The PDK used here is IHP SG13G2 with a modified .lib file: the timing, capacitance and power values were changed, while the .lef, .gds and wire RC files are unchanged. All results below are for the modified .lib, and differ from what the original PDK gives.

File: src/rtl/fetch_queue.sv
// Instruction-fetch front end: PC generator issuing over a req/gnt/rvalid memory port, feeding a
// DEPTH-entry {instr, pc} queue that decode drains via valid/ready; redirects flush and squash stale data.
module fetch_queue #(
  parameter int unsigned DEPTH    = 4,
  parameter logic [31:0] RESET_PC = 32'h0000_3000
) (
  input  logic        clk,
  input  logic        reset,
  input  logic        redirect,
  input  logic [31:0] redirect_pc,
  output logic        imem_req,
  output logic [31:0] imem_addr,
  input  logic        imem_gnt,
  input  logic        imem_rvalid,
  input  logic [31:0] imem_rdata,
  output logic        instr_valid,
  output logic [31:0] instr,
  output logic [31:0] pc,
  output logic [31:0] pc4,
  input  logic        instr_ready
);

  localparam int unsigned PW = $clog2(DEPTH);
  localparam int unsigned CW = PW + 1;
  localparam logic [CW:0] DEPTH_W = (CW + 1)'(DEPTH);

  typedef struct packed {
    logic [31:0] instr;
    logic [31:0] pc;
  } entry_t;

  entry_t        mem [DEPTH];
  logic [PW-1:0] rd_ptr;
  logic [PW-1:0] wr_ptr;
  logic [CW-1:0] count;
  logic [CW-1:0] inflight;
  logic [CW-1:0] drop_cnt;
  logic [CW-1:0] inflight_after_resp;
  logic [31:0]   fetch_pc;
  logic [31:0]   resp_pc;
  logic [31:0]   redirect_addr;
  logic [CW:0]   credit_used;
  logic          issue;
  logic          push;
  logic          pop;
  entry_t        head;

  assign redirect_addr       = {redirect_pc[31:2], 2'b00};
  assign inflight_after_resp = inflight - CW'(imem_rvalid);

  // Credit: queued entries plus outstanding requests never exceed DEPTH, so pushes always fit.
  assign credit_used = {1'b0, count} + {1'b0, inflight};
  assign imem_req    = reset & ~redirect & (credit_used < DEPTH_W);
  assign imem_addr   = fetch_pc;
  assign issue       = imem_req & imem_gnt;

  assign push        = imem_rvalid & ~redirect & (drop_cnt == '0);
  assign instr_valid = (count != '0);
  assign pop         = instr_valid & instr_ready;

  assign head  = mem[rd_ptr];
  assign instr = instr_valid ? head.instr : 32'h0;
  assign pc    = instr_valid ? head.pc : resp_pc;
  assign pc4   = pc + 32'd4;

  always_ff @(posedge clk or negedge reset) begin
    if (!reset) begin
      fetch_pc <= RESET_PC;
      resp_pc  <= RESET_PC;
      rd_ptr   <= '0;
      wr_ptr   <= '0;
      count    <= '0;
      inflight <= '0;
      drop_cnt <= '0;
    end else if (redirect) begin
      // Every request still outstanding after this cycle belongs to the old path.
      fetch_pc <= redirect_addr;
      resp_pc  <= redirect_addr;
      rd_ptr   <= '0;
      wr_ptr   <= '0;
      count    <= '0;
      inflight <= inflight_after_resp;
      drop_cnt <= inflight_after_resp;
    end else begin
      if (issue) begin
        fetch_pc <= fetch_pc + 32'd4;
      end
      if (push) begin
        wr_ptr  <= wr_ptr + PW'(1);
        resp_pc <= resp_pc + 32'd4;
      end
      if (pop) begin
        rd_ptr <= rd_ptr + PW'(1);
      end
      count    <= count + CW'(push) - CW'(pop);
      inflight <= inflight_after_resp + CW'(issue);
      if (imem_rvalid && (drop_cnt != '0)) begin
        drop_cnt <= drop_cnt - CW'(1);
      end
    end
  end

  always_ff @(posedge clk) begin
    if (push) begin
      mem[wr_ptr] <= '{instr: imem_rdata, pc: resp_pc};
    end
  end

endmodule

File: config.mk
export PLATFORM = ihp-sg13g2
export DESIGN_NAME = fetch_queue
export DESIGN_NICKNAME = d
export VERILOG_FILES = /design/src/rtl/fetch_queue.sv
export SDC_FILE = /design/constraint.sdc
export NUM_CORES = 1
export LEC_CHECK = 0
export BUFFER_PORTS_ARGS = -buffer_cell sg13g2_buf_2
export CORE_MARGIN = 22
export CORE_UTILIZATION = 45
export CTS_CLUSTER_DIAMETER = 80
export DETAILED_ROUTE_END_ITERATION = 6
export GPL_TIMING_DRIVEN = 0
export LIB_FILES = /design/modified/sg13g2_stdcell_typ_1p20V_25C.lib
export PLACE_DENSITY = 0.73
export SLEW_MARGIN = 15
export SYNTH_ARGS = -nofsm -noshare
export SYNTH_HDL_FRONTEND = slang
export SYNTH_SLANG_ARGS = --single-unit
File: constraint.sdc
create_clock -name clk -period 5.3 [get_ports clk]
set_clock_uncertainty 0.2 [all_clocks]
set_input_delay 1.06 -clock clk [delete_from_list [all_inputs] [get_ports clk]]
set_output_delay 1.06 -clock clk [all_outputs]
set_load 0.02 [all_outputs]
File: ihp-sg13g2_excerpts/config.mk
# Excerpt of ihp-sg13g2/config.mk
# A value set with ?= is a default, which the design's own settings replace.
export DONT_USE_CELLS += \
sg13g2_lgcp_1 \
sg13g2_sighold \
sg13g2_slgcp_1 \
sg13g2_dfrbp_2
export IO_PLACER_V ?= Metal2
export IO_PLACER_H ?= Metal3
export CORE_MARGIN ?= 17.5
export PLACE_DENSITY ?= 0.65
export MIN_ROUTING_LAYER    ?= Metal2
export MAX_ROUTING_LAYER    ?= Metal5
File: ihp-sg13g2_excerpts/tech.lef
# Excerpt of ihp-sg13g2/lef/sg13g2_tech.lef
LAYER Metal1
  TYPE ROUTING ;
  DIRECTION HORIZONTAL ;
  PITCH 0.42 ;
  WIDTH 0.16 ;
END Metal1
LAYER Metal2
  TYPE ROUTING ;
  DIRECTION VERTICAL ;
  PITCH 0.48 ;
  WIDTH 0.20 ;
END Metal2
LAYER Metal3
  TYPE ROUTING ;
  DIRECTION HORIZONTAL ;
  PITCH 0.42 ;
  WIDTH 0.20 ;
END Metal3
LAYER Metal4
  TYPE ROUTING ;
  DIRECTION VERTICAL ;
  PITCH 0.48 ;
  WIDTH 0.20 ;
END Metal4
LAYER Metal5
  TYPE ROUTING ;
  DIRECTION HORIZONTAL ;
  PITCH 0.42 ;
  WIDTH 0.20 ;
END Metal5
# Excerpt of ihp-sg13g2/lef/sg13g2_stdcell.lef
SITE CoreSite
  CLASS CORE ;
  SIZE 0.48 BY 3.78 ;
END CoreSite
File: ihp-sg13g2_excerpts/setRC.tcl
# Excerpt of ihp-sg13g2/setRC.tcl
# kohm/um and pF/um, for estimates until the routed wires are extracted.
set_layer_rc -layer Metal2 -resistance 2.53519E-03 -capacitance 1.69121E-04
set_layer_rc -layer Metal3 -resistance 1.54329E-03 -capacitance 1.82832E-04
set_layer_rc -layer Metal4 -resistance 6.31424E-04 -capacitance 1.66454E-04
set_layer_rc -layer Metal5 -resistance 6.84051E-04 -capacitance 8.57431E-05
set_wire_rc -signal -resistance 2.07259E-03 -capacitance 1.73072E-04
set_wire_rc -clock -resistance 2.48603E-03 -capacitance 1.44812E-04
File: ihp-sg13g2_excerpts/modified/cells.lib
/* modified .lib (not the original values) */
/* An excerpt, not the whole library; the values are the modified ones that the flow read. It holds,
   for a selection of cell families, the type with the most instances after synthesis of the first
   run. It also covers part of the worst setup path after synthesis of the first run. Some of that
   path's arcs have their delay table, with only the index points near the path's slews and loads.
   Where several tables fit an arc's edges, the slowest sets its delay; tables that set no delay on
   this path are left out. Further tables are examples, with their first few index points only.
   Other cells, attributes and tables are omitted. */
/* /design/modified/sg13g2_stdcell_typ_1p20V_25C.lib (modified) */
library (sg13g2_stdcell_typ_1p20V_25C) {
  delay_model : table_lookup;
  capacitive_load_unit (1,pf);
  leakage_power_unit : "1pW";
  time_unit : "1ns";
  voltage_unit : "1V";
  input_threshold_pct_fall : 50;
  input_threshold_pct_rise : 50;
  nom_voltage : 1.2;
  output_threshold_pct_fall : 50;
  output_threshold_pct_rise : 50;
  slew_lower_threshold_pct_fall : 20;
  slew_lower_threshold_pct_rise : 20;
  slew_upper_threshold_pct_fall : 80;
  slew_upper_threshold_pct_rise : 80;
  power_lut_template (POWER_7x7ds1) {
    variable_1 : input_transition_time;
    variable_2 : total_output_net_capacitance;
  }
  lu_table_template (TIMING_DELAY_7x7ds1) {
    variable_1 : input_net_transition;
    variable_2 : total_output_net_capacitance;
  }
  power_lut_template (passive_POWER_7x1ds1) {
    variable_1 : input_transition_time;
  }
  cell (sg13g2_a21oi_1) {
    area : 9.072;
    cell_leakage_power : 57.2385;
    pin (Y) {
      direction : "output";
      function : "!((A1*A2)+B1)";
      max_capacitance : 0.3;
      timing () {
        related_pin : "A1";
        timing_sense : negative_unate;
        timing_type : combinational;
        cell_rise (TIMING_DELAY_7x7ds1) {
          index_1 ("0.0186, 0.0966");
          index_2 ("0.001, 0.0234");
          values ( \
            "0.0379973, 0.144749", \
            "0.0588447, 0.171041" \
          );
        }
      }
    }
    pin (A1) {
      direction : "input";
      capacitance : 0.00343587;
      rise_capacitance : 0.00340395;
      fall_capacitance : 0.00346779;
    }
    pin (A2) {
      direction : "input";
      capacitance : 0.00347642;
      rise_capacitance : 0.00352923;
      fall_capacitance : 0.0034236;
    }
    pin (B1) {
      direction : "input";
      capacitance : 0.00328125;
      rise_capacitance : 0.00336163;
      fall_capacitance : 0.00320088;
    }
  }
  cell (sg13g2_and2_1) {
    area : 9.072;
    cell_leakage_power : 83.9421;
    pin (X) {
      direction : "output";
      function : "(A*B)";
      max_capacitance : 0.3;
    }
    pin (A) {
      direction : "input";
      capacitance : 0.00251713;
      rise_capacitance : 0.00251893;
      fall_capacitance : 0.00251533;
    }
    pin (B) {
      direction : "input";
      capacitance : 0.00251076;
      rise_capacitance : 0.0025636;
      fall_capacitance : 0.00245791;
    }
  }
  cell (sg13g2_and4_1) {
    area : 14.5152;
    pin (X) {
      direction : "output";
      function : "(A*B*C*D)";
      max_capacitance : 0.3;
      timing () {
        related_pin : "D";
        timing_sense : positive_unate;
        timing_type : combinational;
        cell_rise (TIMING_DELAY_7x7ds1) {
          index_1 ("0.0966, 0.174");
          index_2 ("0.001, 0.0234, 0.039");
          values ( \
            "0.16259, 0.243323, 0.287361", \
            "0.182503, 0.264249, 0.308277" \
          );
        }
      }
    }
    pin (A) {
      direction : "input";
      capacitance : 0.00234607;
      rise_capacitance : 0.00233284;
      fall_capacitance : 0.00235931;
    }
    pin (B) {
      direction : "input";
      capacitance : 0.00247083;
      rise_capacitance : 0.00250496;
      fall_capacitance : 0.0024367;
    }
    pin (C) {
      direction : "input";
      capacitance : 0.00246628;
      rise_capacitance : 0.00250962;
      fall_capacitance : 0.00242294;
    }
    pin (D) {
      direction : "input";
      capacitance : 0.00247416;
      rise_capacitance : 0.00252685;
      fall_capacitance : 0.00242146;
    }
  }
  cell (sg13g2_buf_1) {
    area : 7.2576;
    cell_leakage_power : 97.079;
    pin (X) {
      direction : "output";
      function : "A";
      max_capacitance : 0.3;
      internal_power () {
        related_pin : "A";
        rise_power (POWER_7x7ds1) {
          index_1 ("0.0186, 0.0966, 0.174");
          index_2 ("0.001, 0.0234");
          values ( \
            "0.00645729, 0.00692059", \
            "0.00615065, 0.00653039", \
            "0.00619358, 0.00647215" \
          );
        }
      }
    }
    pin (A) {
      direction : "input";
      capacitance : 0.002535;
      rise_capacitance : 0.00256786;
      fall_capacitance : 0.00250214;
    }
  }
  cell (sg13g2_buf_4) {
    area : 14.5152;
    pin (X) {
      direction : "output";
      function : "A";
      max_capacitance : 1.2;
      timing () {
        related_pin : "A";
        timing_sense : positive_unate;
        timing_type : combinational;
        cell_rise (TIMING_DELAY_7x7ds1) {
          index_1 ("0.0186, 0.0966, 0.174");
          index_2 ("0.001, 0.0936");
          values ( \
            "0.0524384, 0.108389", \
            "0.0832959, 0.140122", \
            "0.105131, 0.163787" \
          );
        }
      }
    }
    pin (A) {
      direction : "input";
      capacitance : 0.00414641;
      rise_capacitance : 0.0043223;
      fall_capacitance : 0.00397052;
    }
  }
  cell (sg13g2_dfrbpq_1) {
    area : 48.9888;
    cell_leakage_power : 418.623;
    pin (Q) {
      direction : "output";
      function : "IQ";
      max_capacitance : 0.3;
      timing () {
        related_pin : "CLK";
        timing_sense : non_unate;
        timing_type : rising_edge;
        cell_fall (TIMING_DELAY_7x7ds1) {
          index_1 ("0.0186, 0.0966, 0.174");
          index_2 ("0.001, 0.0234");
          values ( \
            "0.145028, 0.196571", \
            "0.18038, 0.232042", \
            "0.204146, 0.255781" \
          );
        }
      }
    }
    pin (CLK) {
      direction : "input";
      capacitance : 0.00368367;
      rise_capacitance : 0.00394924;
      fall_capacitance : 0.00337385;
      internal_power () {
        rise_power (passive_POWER_7x1ds1) {
          index_1 ("0.0186, 0.0966");
          values ( \
            "0.00916884, 0.00884821" \
          );
        }
      }
    }
    pin (D) {
      direction : "input";
      capacitance : 0.00188809;
      rise_capacitance : 0.00187467;
      fall_capacitance : 0.00190153;
    }
    pin (RESET_B) {
      direction : "input";
      capacitance : 0.00676526;
      rise_capacitance : 0.00677846;
      fall_capacitance : 0.00675425;
    }
    ff (IQ,IQN) {
      clear : "RESET_B'";
      clocked_on : "CLK";
      next_state : "D";
    }
  }
  cell (sg13g2_inv_1) {
    area : 5.4432;
    cell_leakage_power : 69.3035;
    pin (Y) {
      direction : "output";
      function : "!(A)";
      max_capacitance : 0.3;
    }
    pin (A) {
      direction : "input";
      capacitance : 0.00387106;
      rise_capacitance : 0.00394092;
      fall_capacitance : 0.00380121;
    }
  }
  cell (sg13g2_inv_8) {
    area : 18.144;
    pin (Y) {
      direction : "output";
      function : "!(A)";
      max_capacitance : 2.4;
      timing () {
        related_pin : "A";
        timing_sense : negative_unate;
        timing_type : combinational;
        cell_fall (TIMING_DELAY_7x7ds1) {
          index_1 ("0.0186, 0.0966");
          index_2 ("0.001, 0.1872, 0.312");
          values ( \
            "0.0196026, 0.0889467, 0.13179", \
            "0.0382343, 0.145, 0.19178" \
          );
        }
      }
    }
    pin (A) {
      direction : "input";
      capacitance : 0.0303084;
      rise_capacitance : 0.0308503;
      fall_capacitance : 0.0297666;
    }
  }
  cell (sg13g2_mux2_1) {
    area : 18.144;
    cell_leakage_power : 167.511;
    pin (X) {
      direction : "output";
      function : "(!S*A0)+(S*A1)";
      max_capacitance : 0.3;
      timing () {
        related_pin : "S";
        timing_sense : negative_unate;
        timing_type : combinational;
        when : "(A0 * !A1)";
        cell_rise (TIMING_DELAY_7x7ds1) {
          index_1 ("0.0186, 0.0966");
          index_2 ("0.001, 0.0234");
          values ( \
            "0.100539, 0.160779", \
            "0.129511, 0.189842" \
          );
        }
      }
      internal_power () {
        related_pin : "S";
        rise_power (POWER_7x7ds1) {
          index_1 ("0.0186, 0.0966");
          index_2 ("0.001, 0.0234, 0.039");
          values ( \
            "0.0061722, 0.00643101, 0.00644971", \
            "0.00611009, 0.00635578, 0.00639549" \
          );
        }
      }
    }
    pin (A0) {
      direction : "input";
      capacitance : 0.00275274;
      rise_capacitance : 0.00279478;
      fall_capacitance : 0.0027107;
    }
    pin (A1) {
      direction : "input";
      capacitance : 0.00285576;
      rise_capacitance : 0.00289763;
      fall_capacitance : 0.0028139;
    }
    pin (S) {
      direction : "input";
      capacitance : 0.00499981;
      rise_capacitance : 0.00504562;
      fall_capacitance : 0.00495399;
    }
  }
  cell (sg13g2_nand2_1) {
    area : 7.2576;
    cell_leakage_power : 39.8103;
    pin (Y) {
      direction : "output";
      function : "!(A*B)";
      max_capacitance : 0.3;
    }
    pin (A) {
      direction : "input";
      capacitance : 0.00357855;
      rise_capacitance : 0.00363027;
      fall_capacitance : 0.00352683;
    }
    pin (B) {
      direction : "input";
      capacitance : 0.00369287;
      rise_capacitance : 0.00383908;
      fall_capacitance : 0.00354665;
    }
  }
  cell (sg13g2_nand4_1) {
    area : 10.8864;
    pin (Y) {
      direction : "output";
      function : "!(A*B*C*D)";
      max_capacitance : 0.3;
      timing () {
        related_pin : "D";
        timing_sense : negative_unate;
        timing_type : combinational;
        cell_fall (TIMING_DELAY_7x7ds1) {
          index_1 ("0.0186, 0.0966");
          index_2 ("0.001, 0.0234, 0.039");
          values ( \
            "0.098718, 0.310459, 0.456292", \
            "0.129465, 0.345082, 0.491345" \
          );
        }
      }
    }
    pin (A) {
      direction : "input";
      capacitance : 0.00356008;
      rise_capacitance : 0.00359906;
      fall_capacitance : 0.00352108;
    }
    pin (B) {
      direction : "input";
      capacitance : 0.00373282;
      rise_capacitance : 0.00385266;
      fall_capacitance : 0.00361298;
    }
    pin (C) {
      direction : "input";
      capacitance : 0.00375605;
      rise_capacitance : 0.00389164;
      fall_capacitance : 0.00362045;
    }
    pin (D) {
      direction : "input";
      capacitance : 0.00371918;
      rise_capacitance : 0.00387037;
      fall_capacitance : 0.003568;
    }
  }
  cell (sg13g2_nor2_1) {
    area : 7.2576;
    cell_leakage_power : 59.7049;
    pin (Y) {
      direction : "output";
      function : "!(A+B)";
      max_capacitance : 0.3;
    }
    pin (A) {
      direction : "input";
      capacitance : 0.00282783;
      rise_capacitance : 0.00280133;
      fall_capacitance : 0.00285434;
    }
    pin (B) {
      direction : "input";
      capacitance : 0.00271473;
      rise_capacitance : 0.00278328;
      fall_capacitance : 0.00264617;
    }
  }
  cell (sg13g2_nor3_1) {
    area : 9.072;
    pin (Y) {
      direction : "output";
      function : "!(A+B+C)";
      max_capacitance : 0.3;
      timing () {
        related_pin : "A";
        timing_sense : negative_unate;
        timing_type : combinational;
        cell_rise (TIMING_DELAY_7x7ds1) {
          index_1 ("0.0186, 0.0966, 0.174");
          index_2 ("0.001, 0.0234, 0.039");
          values ( \
            "0.0706253, 0.253554, 0.379171", \
            "0.0941528, 0.278745, 0.404756", \
            "0.108441, 0.298708, 0.424916" \
          );
        }
      }
    }
    pin (A) {
      direction : "input";
      capacitance : 0.00280021;
      rise_capacitance : 0.00276222;
      fall_capacitance : 0.00283819;
    }
    pin (B) {
      direction : "input";
      capacitance : 0.0028107;
      rise_capacitance : 0.00280176;
      fall_capacitance : 0.00281965;
    }
    pin (C) {
      direction : "input";
      capacitance : 0.00269585;
      rise_capacitance : 0.00276785;
      fall_capacitance : 0.00262385;
    }
  }
  cell (sg13g2_o21ai_1) {
    area : 9.072;
    cell_leakage_power : 63.32;
    pin (Y) {
      direction : "output";
      function : "!((A1+A2)*B1)";
      max_capacitance : 0.3;
      timing () {
        related_pin : "A1";
        timing_sense : negative_unate;
        timing_type : combinational;
        cell_rise (TIMING_DELAY_7x7ds1) {
          index_1 ("0.0186, 0.0966, 0.174");
          index_2 ("0.001, 0.0234, 0.039");
          values ( \
            "0.0868939, 0.290715, 0.430279", \
            "0.123953, 0.332842, 0.472774", \
            "0.148049, 0.368895, 0.509339" \
          );
        }
      }
    }
    pin (A1) {
      direction : "input";
      capacitance : 0.003911;
      rise_capacitance : 0.00401845;
      fall_capacitance : 0.00380355;
    }
    pin (A2) {
      direction : "input";
      capacitance : 0.0038751;
      rise_capacitance : 0.00409195;
      fall_capacitance : 0.00365825;
    }
    pin (B1) {
      direction : "input";
      capacitance : 0.00372317;
      rise_capacitance : 0.00382756;
      fall_capacitance : 0.00361878;
    }
  }
  cell (sg13g2_or2_1) {
    area : 9.072;
    cell_leakage_power : 71.2349;
    pin (X) {
      direction : "output";
      function : "(A+B)";
      max_capacitance : 0.3;
      timing () {
        related_pin : "A";
        timing_sense : positive_unate;
        timing_type : combinational;
        cell_rise (TIMING_DELAY_7x7ds1) {
          index_1 ("0.0186, 0.0966");
          index_2 ("0.001, 0.0234");
          values ( \
            "0.0698947, 0.151703", \
            "0.115978, 0.198435" \
          );
        }
      }
    }
    pin (A) {
      direction : "input";
      capacitance : 0.00274031;
      rise_capacitance : 0.00272982;
      fall_capacitance : 0.00275079;
    }
    pin (B) {
      direction : "input";
      capacitance : 0.0025498;
      rise_capacitance : 0.00260735;
      fall_capacitance : 0.00249225;
    }
  }
  cell (sg13g2_tiehi) {
    area : 7.2576;
    cell_leakage_power : 56.3241;
    pin (L_HI) {
      direction : "output";
      function : "1";
    }
  }
  cell (sg13g2_xnor2_1) {
    area : 14.5152;
    cell_leakage_power : 142.18;
    pin (Y) {
      direction : "output";
      function : "!(A^B)";
      max_capacitance : 0.3;
    }
    pin (A) {
      direction : "input";
      capacitance : 0.0075332;
      rise_capacitance : 0.00757767;
      fall_capacitance : 0.00748872;
    }
    pin (B) {
      direction : "input";
      capacitance : 0.00681834;
      rise_capacitance : 0.00684688;
      fall_capacitance : 0.00678979;
    }
  }
  cell (sg13g2_xor2_1) {
    area : 14.5152;
    pin (X) {
      direction : "output";
      function : "(A^B)";
      max_capacitance : 0.3;
      timing () {
        related_pin : "B";
        timing_sense : positive_unate;
        timing_type : combinational;
        when : "!A";
        cell_rise (TIMING_DELAY_7x7ds1) {
          index_1 ("0.0966, 0.174, 0.3294");
          index_2 ("0.001, 0.0234");
          values ( \
            "0.0923731, 0.206047", \
            "0.110897, 0.224637", \
            "0.138246, 0.252266" \
          );
        }
      }
    }
    pin (A) {
      direction : "input";
      capacitance : 0.00769866;
      rise_capacitance : 0.00779029;
      fall_capacitance : 0.00760702;
    }
    pin (B) {
      direction : "input";
      capacitance : 0.00688172;
      rise_capacitance : 0.00699047;
      fall_capacitance : 0.00677296;
    }
  }
}
(results with the modified .lib)
* Word-level counts from Yosys, hierarchy flattened
Memory sizes are Yosys's and may differ from the RTL's.
Index checks and enable logic that the tools add are counted.
** Cells by class
- $add $sub $neg :: 11
- $lt $le $gt $ge :: 1
- Mux-type cells :: 16
- Bitwise logic cells :: 7
- Reductions and logical operators :: 8
** Operators with widths (number)
- $mux W32 :: 6
- $add A32 B3 Y32 const B :: 3
- $mux W3 :: 4
- $mux W2 :: 4
- $reduce_bool A2 Y1 :: 4
- $add A3 B1 Y3 :: 2
- $and A1 B1 Y1 :: 6
- $reduce_bool A3 Y1 :: 2
- $sub A3 B1 Y3 :: 2
- $add A2 B1 Y2 const B :: 2
- $add A3 B3 Y4 :: 1
- $lt A4 B3 Y1 const B :: 1
- $logic_not A3 Y1 :: 1
- $sub A3 B1 Y3 const B :: 1
- $mux W1 :: 2
- $logic_and A1 B1 Y1 :: 1
- $not A1 Y1 :: 1
** Word-level totals
- Bits in registers :: 77
- Bits in writable memories :: 256
- Bits of input ports :: 70
- Output and inout bits :: 130
- Word-level logic and storage cells :: 51
- Memories kept :: 1
** Memory list
- mem :: words 4, bits a word 64, read ports 1, clocked after memory_dff 0, wr ports 1, RTL line 32 : entry_t mem [DEPTH];

* Longest topological paths before layout
Gate-level depths: netlist of the first run.
- Word-level depth :: 6
- Gate-level depth with buffers :: 12
- Depth with buffers taken out :: 8

* Worst setup path before layout of the first run
No wires, ideal clock.
- Path type :: reg-to-output
- From :: register count[0]
- To :: output port pc4[30]
- Arrival :: 1537 ps
- Data required time :: 4040 ps
- Setup slack :: 2503 ps
- Cell stages (with the launch flop) :: 12
- Path buffers :: 4
- Cells stage by stage :: dfrbpq_1 -> buf_2 -> nor3_1 -> buf_4 -> inv_8 -> mux2_1 -> buf_1 -> and4_1 -> nand4_1 -> buf_2 -> nor4_1 -> xor2_1
** On the way
- Word-level cells in the longest chain between the ends :: 3
** RTL lines
- start, declared :: RTL line 35 : logic [CW-1:0] count;
- start signal, assigned :: RTL line 95 : count <= count + CW'(push) - CW'(pop);
- $reduce_bool A3 Y1 :: RTL line 58 : assign instr_valid = (count != '0);
- $mux W32 :: RTL line 63 : assign pc = instr_valid ? head.pc : resp_pc;
- named net pc[14] :: RTL line 18 : output logic [31:0] pc,
- $add A32 B3 Y32 :: RTL line 64 : assign pc4 = pc + 32'd4;
- end, declared :: RTL line 19 : output logic [31:0] pc4,
The timed path passes the listed nets, and every way through them passes these cells.

* Final worst setup path of the first run
- From :: register count[1]
- To :: output port pc4[31]
** On the way
- Word-level cells in the longest chain between the ends :: 3
** RTL lines (RTL line)
- $reduce_bool A3 Y1 :: 58
- $mux W32 :: 63
- $add A32 B3 Y32 :: 64
Every way passes these cells.

* Cells and area after synthesis of the first run, for the excerpt's cell types
** Cells by type
- dfrbpq_1 :: number 321, total area 15725.4 µm²
- mux2_1 :: number 270, total area 4898.9 µm²
- buf_1 :: number 108, total area 783.8 µm²
- nand2_1 :: number 82, total area 595.1 µm²
- o21ai_1 :: number 66, total area 598.8 µm²
- and2_1 :: number 52, total area 471.7 µm²
- xnor2_1 :: number 43, total area 624.2 µm²
- nor2_1 :: number 40, total area 290.3 µm²
- xor2_1 :: number 31, total area 450.0 µm²
- nand4_1 :: number 28, total area 304.8 µm²
- a21oi_1 :: number 28, total area 254.0 µm²
- inv_1 :: number 27, total area 147.0 µm²
- nor3_1 :: number 20, total area 181.4 µm²
- buf_4 :: number 7, total area 101.6 µm²
- or2_1 :: number 7, total area 63.5 µm²
- and4_1 :: number 4, total area 58.1 µm²
- inv_8 :: number 1, total area 18.1 µm²
- tiehi :: number 1, total area 7.3 µm²
- types not in the excerpt (17) :: number 181, total area 3637.6 µm²
- all cells :: number 1317, total area 29211.5 µm²

* Worst setup path after synthesis of the first run, arc by arc
No wires, ideal clock.
** Launch
- Path type :: reg-to-output
- Launch clock arrival :: 0.0000 ns
** Arc by arc
- dfrbpq_1 :: arc CLK->Q, transitions rise->fall, slew at the input 0.0000 ns, fanout 1, load capacitance 0.0029 pF, cell delay 0.1409 ns, output arrival 0.1409 ns
- buf_2 :: arc A->X, transitions fall->fall, slew at the input 0.0187 ns, fanout 7, load capacitance 0.0251 pF, cell delay 0.0692 ns, output arrival 0.2101 ns
- nor3_1 :: arc A->Y, transitions fall->rise, slew at the input 0.0374 ns, fanout 1, load capacitance 0.0043 pF, cell delay 0.1035 ns, output arrival 0.3136 ns
- buf_4 :: arc A->X, transitions rise->rise, slew at the input 0.0910 ns, fanout 9, load capacitance 0.0606 pF, cell delay 0.1176 ns, output arrival 0.4312 ns
- inv_8 :: arc A->Y, transitions rise->fall, slew at the input 0.0571 ns, fanout 10, load capacitance 0.0504 pF, cell delay 0.0521 ns, output arrival 0.4833 ns
- mux2_1 :: arc S->X, transitions fall->rise, slew at the input 0.0388 ns, fanout 1, load capacitance 0.0026 pF, cell delay 0.1123 ns, output arrival 0.5956 ns
- buf_1 :: arc A->X, transitions rise->rise, slew at the input 0.0267 ns, fanout 6, load capacitance 0.0398 pF, cell delay 0.1219 ns, output arrival 0.7175 ns
- and4_1 :: arc D->X, transitions rise->rise, slew at the input 0.1257 ns, fanout 1, load capacitance 0.0039 pF, cell delay 0.1805 ns, output arrival 0.8979 ns
- nand4_1 :: arc D->Y, transitions rise->fall, slew at the input 0.0422 ns, fanout 2, load capacitance 0.0056 pF, cell delay 0.1518 ns, output arrival 1.0497 ns
- buf_2 :: arc A->X, transitions fall->fall, slew at the input 0.1356 ns, fanout 10, load capacitance 0.0326 pF, cell delay 0.1135 ns, output arrival 1.1632 ns
- nor4_1 :: arc C->Y, transitions fall->rise, slew at the input 0.0474 ns, fanout 1, load capacitance 0.0070 pF, cell delay 0.1638 ns, output arrival 1.3270 ns
- xor2_1 :: arc B->X, transitions rise->rise, slew at the input 0.1860 ns, fanout 1, load capacitance 0.0200 pF, cell delay 0.2095 ns, output arrival 1.5365 ns
** End of the path
- Arrival :: 1.5365 ns
- Data required time :: 4.0400 ns
- Setup slack :: 2.5035 ns

(results with the modified .lib)
==> out/results.tsv, run 1 <==
stage	metric	value	unit
run_status	status	completed	
worst_setup_path	cell mode on critical path	buf_1	
cells_and_area	nets	1976	
cts	CTS buffer count	52	
floorplanning	initial core utilization	45.3	%
grt	initial antenna violation count	0	
floorplanning	Taps Inserted	0	
grt	GRT Metal3 Usage	13.9	%
worst_setup_path	CP arrival	2910	ps
power_and_ir_drop	Net Sw Power	1.94	mW
logic_synthesis	Avg Cell Area, Syn	22.2	um^2
floorplanning	Core ar.	64400	um^2
cts	# hold bufs at CTS	0	
worst_setup_path	crit path max-delay cell type	nand3_1	
sta	pins over their fanout limit	0	
cells_and_area	Layout area overhead	23.2	%
logic_synthesis	Yosys cell types	35	
logic_synthesis	Ys Warns	1	
sta	final setup vio count	0	
worst_setup_path	Critical Path Fanout Max	8	
power_and_ir_drop	PD cells	215	nW/um^2
power_and_ir_drop	Max rail drop VDD	2.79	mV
cells_and_area	FF/Latch Area	15700	um^2
worst_hold_path	hold_sp	mem[3][26]$_DFFE_PP_	
logic_synthesis	post-synthesis cell count	1317	
worst_setup_path	Crit path required time	4040	ps
power_and_ir_drop	Leak Pwr	1880	nW
floorplanning	Die Height	299	um
sta	Slew @ Worst Pin	420	ps
worst_setup_path	Worst setup EP type	primary output	
grt	grt Metal2 use	22.6	%
sta	min Tclk post-route	4170	ps
worst_setup_path	crit path cell chain	buf_4 -> buf_1 -> nor3_1 -> buf_4 -> buf_1 -> inv_8 -> buf_1 -> buf_8 -> buf_1 -> nand3_1 -> a22oi_1 -> nand4_1 -> buf_2 -> buf_1 -> nor4_1 -> xor2_1 -> buf_2	
logic_synthesis	Mapped Area	29200	um^2
worst_setup_path	crit-path leading delay family	buffers and inverters	
power_and_ir_drop	Final Total Pwr	7.72	mW
cells_and_area	multi-input logic area	12200	um^2
cts	Skew-Pair Late Insertion Delay	240	ps
cells_and_area	Diodes inserted	0	
worst_setup_path	Worst R2R Start	count[1]$_DFF_PN0_	
cells_and_area	Layout fillers	3303	
sta	RSZ-0062 raised after global routing	no	
logic_synthesis	top cells by area, synth	dfrbpq_1 (54%), mux2_1 (17%), mux4_1 (8.1%)	
floorplanning	die width	299	um
routing	Vias/cell	6.00	
grt	grt ovf	0	
logic_synthesis	Synth Register Bits	321	
logic_synthesis	largest area contributor in the netlist	dfrbpq_1	
placed_design	buffers added on ports	191	
routing	DR WL/cell	32.0	um
cts	Clock Pin Slew Worst Setup and Hold Paths	20	ps
sta	final worst-path setup slack	1130	ps
routing	drt pass-1 iters	5	
placed_design	Final HPWL DP	48600	um
worst_setup_path	Largest stage delay, worst path	340	ps
cells_and_area	final core occ	55.8	%
cts	post-CTS setup buffers	0	
power_and_ir_drop	Logic pwr share	21.2	%
cts	CTS Sinks	321	
job	max-cap violation count	0	
power_and_ir_drop	clock share of power	33.4	%
grt	GRT Total Usage	8.94	%
worst_setup_path	Crit Path Class	flop to primary output	
placed_design	GPL Wtd Cong	0.534	
logic_synthesis	top cell type's share of synthesized area	53.8	%
routing	via count	11500	
power_and_ir_drop	Flop pwr share	45.4	%
sta	Max Slew Vio Count	0	
sta	Max Freq	240	MHz
cts	H-tree depth	3	
worst_hold_path	Hold Crit Class	flop to flop	
cts	Clock Tree Root	buf_8	
routing	DRC	0	
cells_and_area	share of layout cells above drive strength 1	14.8	%
grt	pin count of the biggest net entering global routing	9	
logic_synthesis	post-synthesis sequential area ratio	53.8	%
worst_setup_path	Worst Setup SP	count[1]$_DFF_PN0_	
grt	Metal4 Use GR	0.164	%
cells_and_area	final instance area	36000	um^2
sta	relative slew slack	83.3	%
floorplanning	Site Rows	67	
placed_design	cell area after placement	33400	um^2
grt	vias in the first global route	12100	
cts	post-CTS resize count	0	
cts	CTS Buffer Depth	3	
grt	global route hottest layer	Metal2	
power_and_ir_drop	Pint	5.78	mW
worst_setup_path	Setup crit start kind	flop	
power_and_ir_drop	sw frac	25.1	%
routing	DR iter-0 viols	795	
floorplanning	IO Pins	200	
routing	Post-DRT Antenna Nets	0	
worst_setup_path	Critical path buffers and inverters	11	
placed_design	Setup WS pre-CTS	1410	ps
sta	post-route setup TNS	0	ps
cts	CTS tree	built	
routing	Routed WL	61400	um
sta	Fin. Hold Viols	0	
floorplanning	Die Footprint	89300	um^2
sta	Final Cycle Share	78.7	%
grt	first-pass GRT wire length	92100	um
==> layout by cell type (no fill, tap or decap), drive strengths merged <==
cell      n
a21o      6
a21oi    28
a221oi    1
a22oi     8
and2     52
and3      7
and4      4
buf     477
dfrbpq  321
inv      34
mux2    270
mux4     62
nand2    82
nand2b    9
nand3    36
nand3b    6
nand4    28
nor2     40
nor2b     6
nor3     20
nor4     14
o21ai    66
or2       7
or3       4
or4       1
tiehi   248
tielo     6
xnor2    43
xor2     31
==> final timing paths <==
| check | cells past startpoint | slack (ps) | end |
|---|---|---|---|
| worst max-delay path | 17 | 1130 | pc4[31] |
| worst min-delay path | 1 | 90 | mem[3][26]$_DFFE_PP_ |
| worst max register to register | 16 | 2700 | count[0]$_DFF_PN0_ |
| worst min register to register | 1 | 90 | mem[3][26]$_DFFE_PP_ |
| max in group asynchronous | 4 | 3490 | imem_addr[21]$_DFFE_PN0P_ |
| min in group asynchronous | 2 | 910 | resp_pc[11]$_DFFE_PN0P_ |
==> state kept, by name, indices dropped and copies added (netlist names) <==
signal / flops
drop_cnt: 3
imem_addr: 30
mem: 248
rd_ptr: 2
resp_pc: 30
wr_ptr: 2
count: 3
inflight: 3
==> cell families after synthesis <==
kind of cell              Yosys count  synth area share, %
other                               2               0.0497
xor gates and xnor gates           74                 3.68
muxes                             332                 24.9
DFF                               321                 53.8
and+or+nand+nor                   316                 9.70
buffers and inverters             163                 4.36
AOI/OAI and AO/OA                 109                 3.53
==> Yosys cell counts <==
| master | number |
|---|---|
| buf_4 | 7 |
| inv_1 | 27 |
| a21o_1 | 6 |
| nor4_2 | 2 |
| nand4_1 | 28 |
| buf_8 | 3 |
| or3_1 | 4 |
| inv_8 | 1 |
| or4_1 | 1 |
| inv_2 | 1 |
| and4_1 | 4 |
| and3_1 | 7 |
| and2_1 | 52 |
| xnor2_1 | 43 |
| tielo | 1 |
| nand3_1 | 36 |
| nand2b_1 | 9 |
| tiehi | 1 |
| o21ai_1 | 66 |
| a22oi_1 | 8 |
| dfrbpq_1 | 321 |
| mux4_1 | 62 |
| nor2b_1 | 6 |
| xor2_1 | 31 |
| nand2_1 | 82 |
| buf_1 | 108 |
| buf_2 | 16 |
| nor4_1 | 12 |
| or2_1 | 7 |
| nand3b_1 | 6 |
| nor3_1 | 20 |
| mux2_1 | 270 |
| nor2_1 | 40 |
| a21oi_1 | 28 |
| a221oi_1 | 1 |
==> per-stage QoR <==
| stage | instances | hold WS (ps) |
|---|---|---|
| 2_1_floorplan | 1569 | 73.6 |
| 3_3_place_gp | 1760 | 81.8 |
| 3_5_place_dp | 1852 | 83.1 |
| 4_1_cts | 1917 | 88.8 |
| 5_1_grt | 1917 | 93.0 |
| 6_report | 1917 | 86.4 |
==> cell type report <==
cell class	instances	area share, %
tie cells	254	5.12
plain buffers	134	3.06
clock buffers	60	6.96
inverters	29	0.479
clock inverters	5	0.0958
flip-flops and latches	321	43.7
multi-input cells	831	33.9
repair buffers	283	6.67
==> power by group through the flow <==
stage | Combinational [mW] | Clock (mW) | Sequential, mW
CTS | 1.65 | 2.59 | 3.51
global route | 1.77 | 2.68 | 3.54
finish | 1.64 | 2.58 | 3.51
detailed placement | 1.64 | 0 | 3.52
global placement | 1.56 | 0 | 3.50
floorplan | 1.08 | 0 | 3.47
==> layer usage <==
layer	wire [um]	vias to the layer above
Metal4	1650	10
Metal2	33000	5306
Metal5	41	-
Metal1	-	5912
Metal3	26800	267
Note: power is estimated with default switching activity, not from simulation.
==> run 2: changes to the inputs <==
clock period = 3.95 ns   (was 5.3 ns; I/O delays follow)
(results with the modified .lib)
==> run 2 against run 1 <==
  * Clock power grew 34%
  * Total power grew 34%
  * Sequential share of layout area is essentially flat
  * Count of clock-buffer cells in the layout is the same
  * Largest cell class unchanged
  * Core utilization is essentially flat
  * Combinational power grew 34%
  * Critical endpoint unchanged
  * Worst hold slack is essentially flat
  * Global-route usage is the same
  * Cell count is essentially flat
  * Routed wire length shrank 0.10%
  * Die area is the same
==> out/results.tsv, run 2 (synthesis gave the netlist of run 1 again) <==
stage	metric	value	unit	change
run_status	status	completed		unchanged
floorplanning	Core ar.	64400	um^2	unchanged
cells_and_area	Layout fillers	3303		unchanged
worst_setup_path	Worst setup EP type	primary output		unchanged
routing	Post-DRT Antenna Nets	0		unchanged
placed_design	Setup WS pre-CTS	332	ps	was 1410 ps
routing	drt pass-1 iters	5		unchanged
cts	CTS buffer count	52		unchanged
worst_setup_path	Crit Path Class	flop to primary output		unchanged
cells_and_area	Largest Register	mem		unchanged
sta	RSZ-0062 raised after global routing	no		unchanged
sta	final worst-path setup slack	230	ps	was 1130 ps
job	max-cap violation count	0		unchanged
worst_setup_path	Crit path required time	2960	ps	was 4040 ps
worst_setup_path	CP arrival	2730	ps	was 2910 ps
cts	H-tree depth	3		unchanged
cts	CTS Sinks	321		unchanged
cts	Clock Pin Slew Worst Setup and Hold Paths	20	ps	about the same
placed_design	Placed Cells	1852		unchanged
cts	CTS Buffer Depth	3		unchanged
cells_and_area	Diodes inserted	0		unchanged
routing	DR WL/cell	32.0	um	about the same
sta	pins over their fanout limit	0		unchanged
worst_setup_path	Setup crit start kind	flop		unchanged
sta	post-route setup TNS	0	ps	unchanged
worst_hold_path	Hold Crit Class	flop to flop		unchanged
cts	CTS tree	built		unchanged
cells_and_area	commonest non-fill, non-tap cell in the layout	dfrbpq_1		unchanged
sta	final setup vio count	0		unchanged
sta	Slew @ Worst Pin	418	ps	was 420 ps
cells_and_area	FF/Latch Area	15700	um^2	unchanged
floorplanning	Die Height	299	um	unchanged
grt	GRT Total Usage	8.94	%	unchanged
grt	grt ovf	0		unchanged
cells_and_area	fin cells	1918		was 1,917
grt	first-pass GRT wire length	92100	um	unchanged
placed_design	Final HPWL DP	48600	um	unchanged
routing	DR iter-0 viols	739		was 795
sta	relative slew slack	83.3	%	about the same
grt	pin count of the biggest net entering global routing	9		unchanged
floorplanning	Die Footprint	89300	um^2	unchanged
floorplanning	die width	299	um	unchanged
grt	vias in the first global route	12100		unchanged
cells_and_area	Layout area overhead	23.2	%	about the same
routing	Routed WL	61400	um	about the same
worst_setup_path	Critical Path Fanout Max	8		unchanged
placed_design	GPL Wtd Cong	0.534		unchanged
cells_and_area	max reg flops	248		unchanged
cts	Skew-Pair Late Insertion Delay	240	ps	about the same
floorplanning	IO Pins	200		unchanged
floorplanning	Site Rows	67		unchanged
power_and_ir_drop	PD cells	288	nW/um^2	was 215 nW/um^2
power_and_ir_drop	Leak Pwr	1880	nW	about the same
power_and_ir_drop	Final Total Pwr	10.4	mW	was 7.72 mW
floorplanning	initial core utilization	45.3	%	unchanged
placed_design	buffers added on ports	191		unchanged
sta	Fin. Hold Viols	0		unchanged
cells_and_area	share of layout cells above drive strength 1	14.9	%	was 14.8%
sta	Max Freq	269	MHz	
cells_and_area	multi-input logic area	12200	um^2	unchanged
routing	Vias/cell	5.98		was 6.00
cells_and_area	most frequent cells in the layout	dfrbpq_1 (321), mux2_1 (270), tiehi (248)		unchanged
sta	Final Cycle Share	94.2	%	
grt	Metal4 Use GR	0.164	%	unchanged
floorplanning	Taps Inserted	0		unchanged
grt	initial antenna violation count	0		unchanged
sta	min Tclk post-route	3720	ps	
routing	DRC	0		unchanged
grt	GRT Metal3 Usage	13.9	%	unchanged
cells_and_area	nets	1977		was 1,976
sta	Max Slew Vio Count	0		unchanged
grt	global route hottest layer	Metal2		unchanged
grt	grt Metal2 use	22.6	%	unchanged
routing	via count	11500		about the same
power_and_ir_drop	Max rail drop VDD	3.75	mV	was 2.79 mV
cts	Clock Tree Root	buf_8		unchanged
==> run 2: final cells by class <==
| type | count | area share [%] |
|---|---|---|
| plain buffers | 134 | 3.06 |
| clock buffers | 60 | 6.96 |
| clock inverters | 5 | 0.0958 |
| inverters | 29 | 0.479 |
| multi-input cells | 831 | 33.9 |
| flip-flops and latches | 321 | 43.7 |
| tie cells | 254 | 5.12 |
| repair buffers | 284 | 6.70 |
==> run 2: worst max-delay path, stage by stage (launching register included) <==
cell	delay, ps
dfrbpq_1	150
buf_4	50
buf_1	100
nor3_1	130
buf_4	110
buf_1	250
inv_8	90
buf_2	130
buf_8	80
buf_1	150
buf_2	110
buf_1	150
mux2_1	230
and2_1	140
nand3_1	140
nor4_1	230
xor2_1	140
buf_2	80
==> run 2: metal layers <==
layer,wire (um),part of all wire (%),vias up
Metal1,-,-,5918
Metal2,32800,54,5283
Metal3,26700,44,257
Metal4,1780,2.9,6
Metal5,26,0.042,-
==> run 2: path summary, 6_finish.rpt <==
| path | from | endpoint | slack [ps] | cells past startpoint |
|---|---|---|---|---|
| max reg2reg | count[1]$_DFF_PN0_ | count[0]$_DFF_PN0_ | 1430 | 16 |
| min reg2reg | mem[3][26]$_DFFE_PP_ | mem[3][26]$_DFFE_PP_ | 90 | 1 |
| max | count[1]$_DFF_PN0_ | pc4[31] | 230 | 17 |
| max in group asynchronous | reset | imem_addr[23]$_DFFE_PN0P_ | 2410 | 4 |
| min in group asynchronous | reset | resp_pc[11]$_DFFE_PN0P_ | 640 | 2 |
| min | mem[3][26]$_DFFE_PP_ | mem[3][26]$_DFFE_PP_ | 90 | 1 |
==> run 2: report_power, final <==
group,total [mW],internal [mW],switching (mW)
sequential,4.71,4.46,0.249
clock,3.46,2.29,1.16
combinational,2.20,1.01,1.18
==> run 2: metrics by stage <==
step | hold WS (ps) | cell area, um^2 | util (%)
2_1_floorplan | 73.6 | 31000 | -
3_3_place_gp | 81.8 | 32800 | 50.9
3_5_place_dp | 83.1 | 33400 | 51.9
4_1_cts | 88.8 | 36000 | 55.8
5_1_grt | 93.0 | 36000 | 55.9
6_report | 86.4 | 36000 | 55.9
==> run 2: repair_timing <==
action	CTS	global route
endpoints found under the hold margin	0	0
endpoints found under the setup margin	0	9
setup buffers	0	1
resized for setup	0	1
hold buffers	0	0
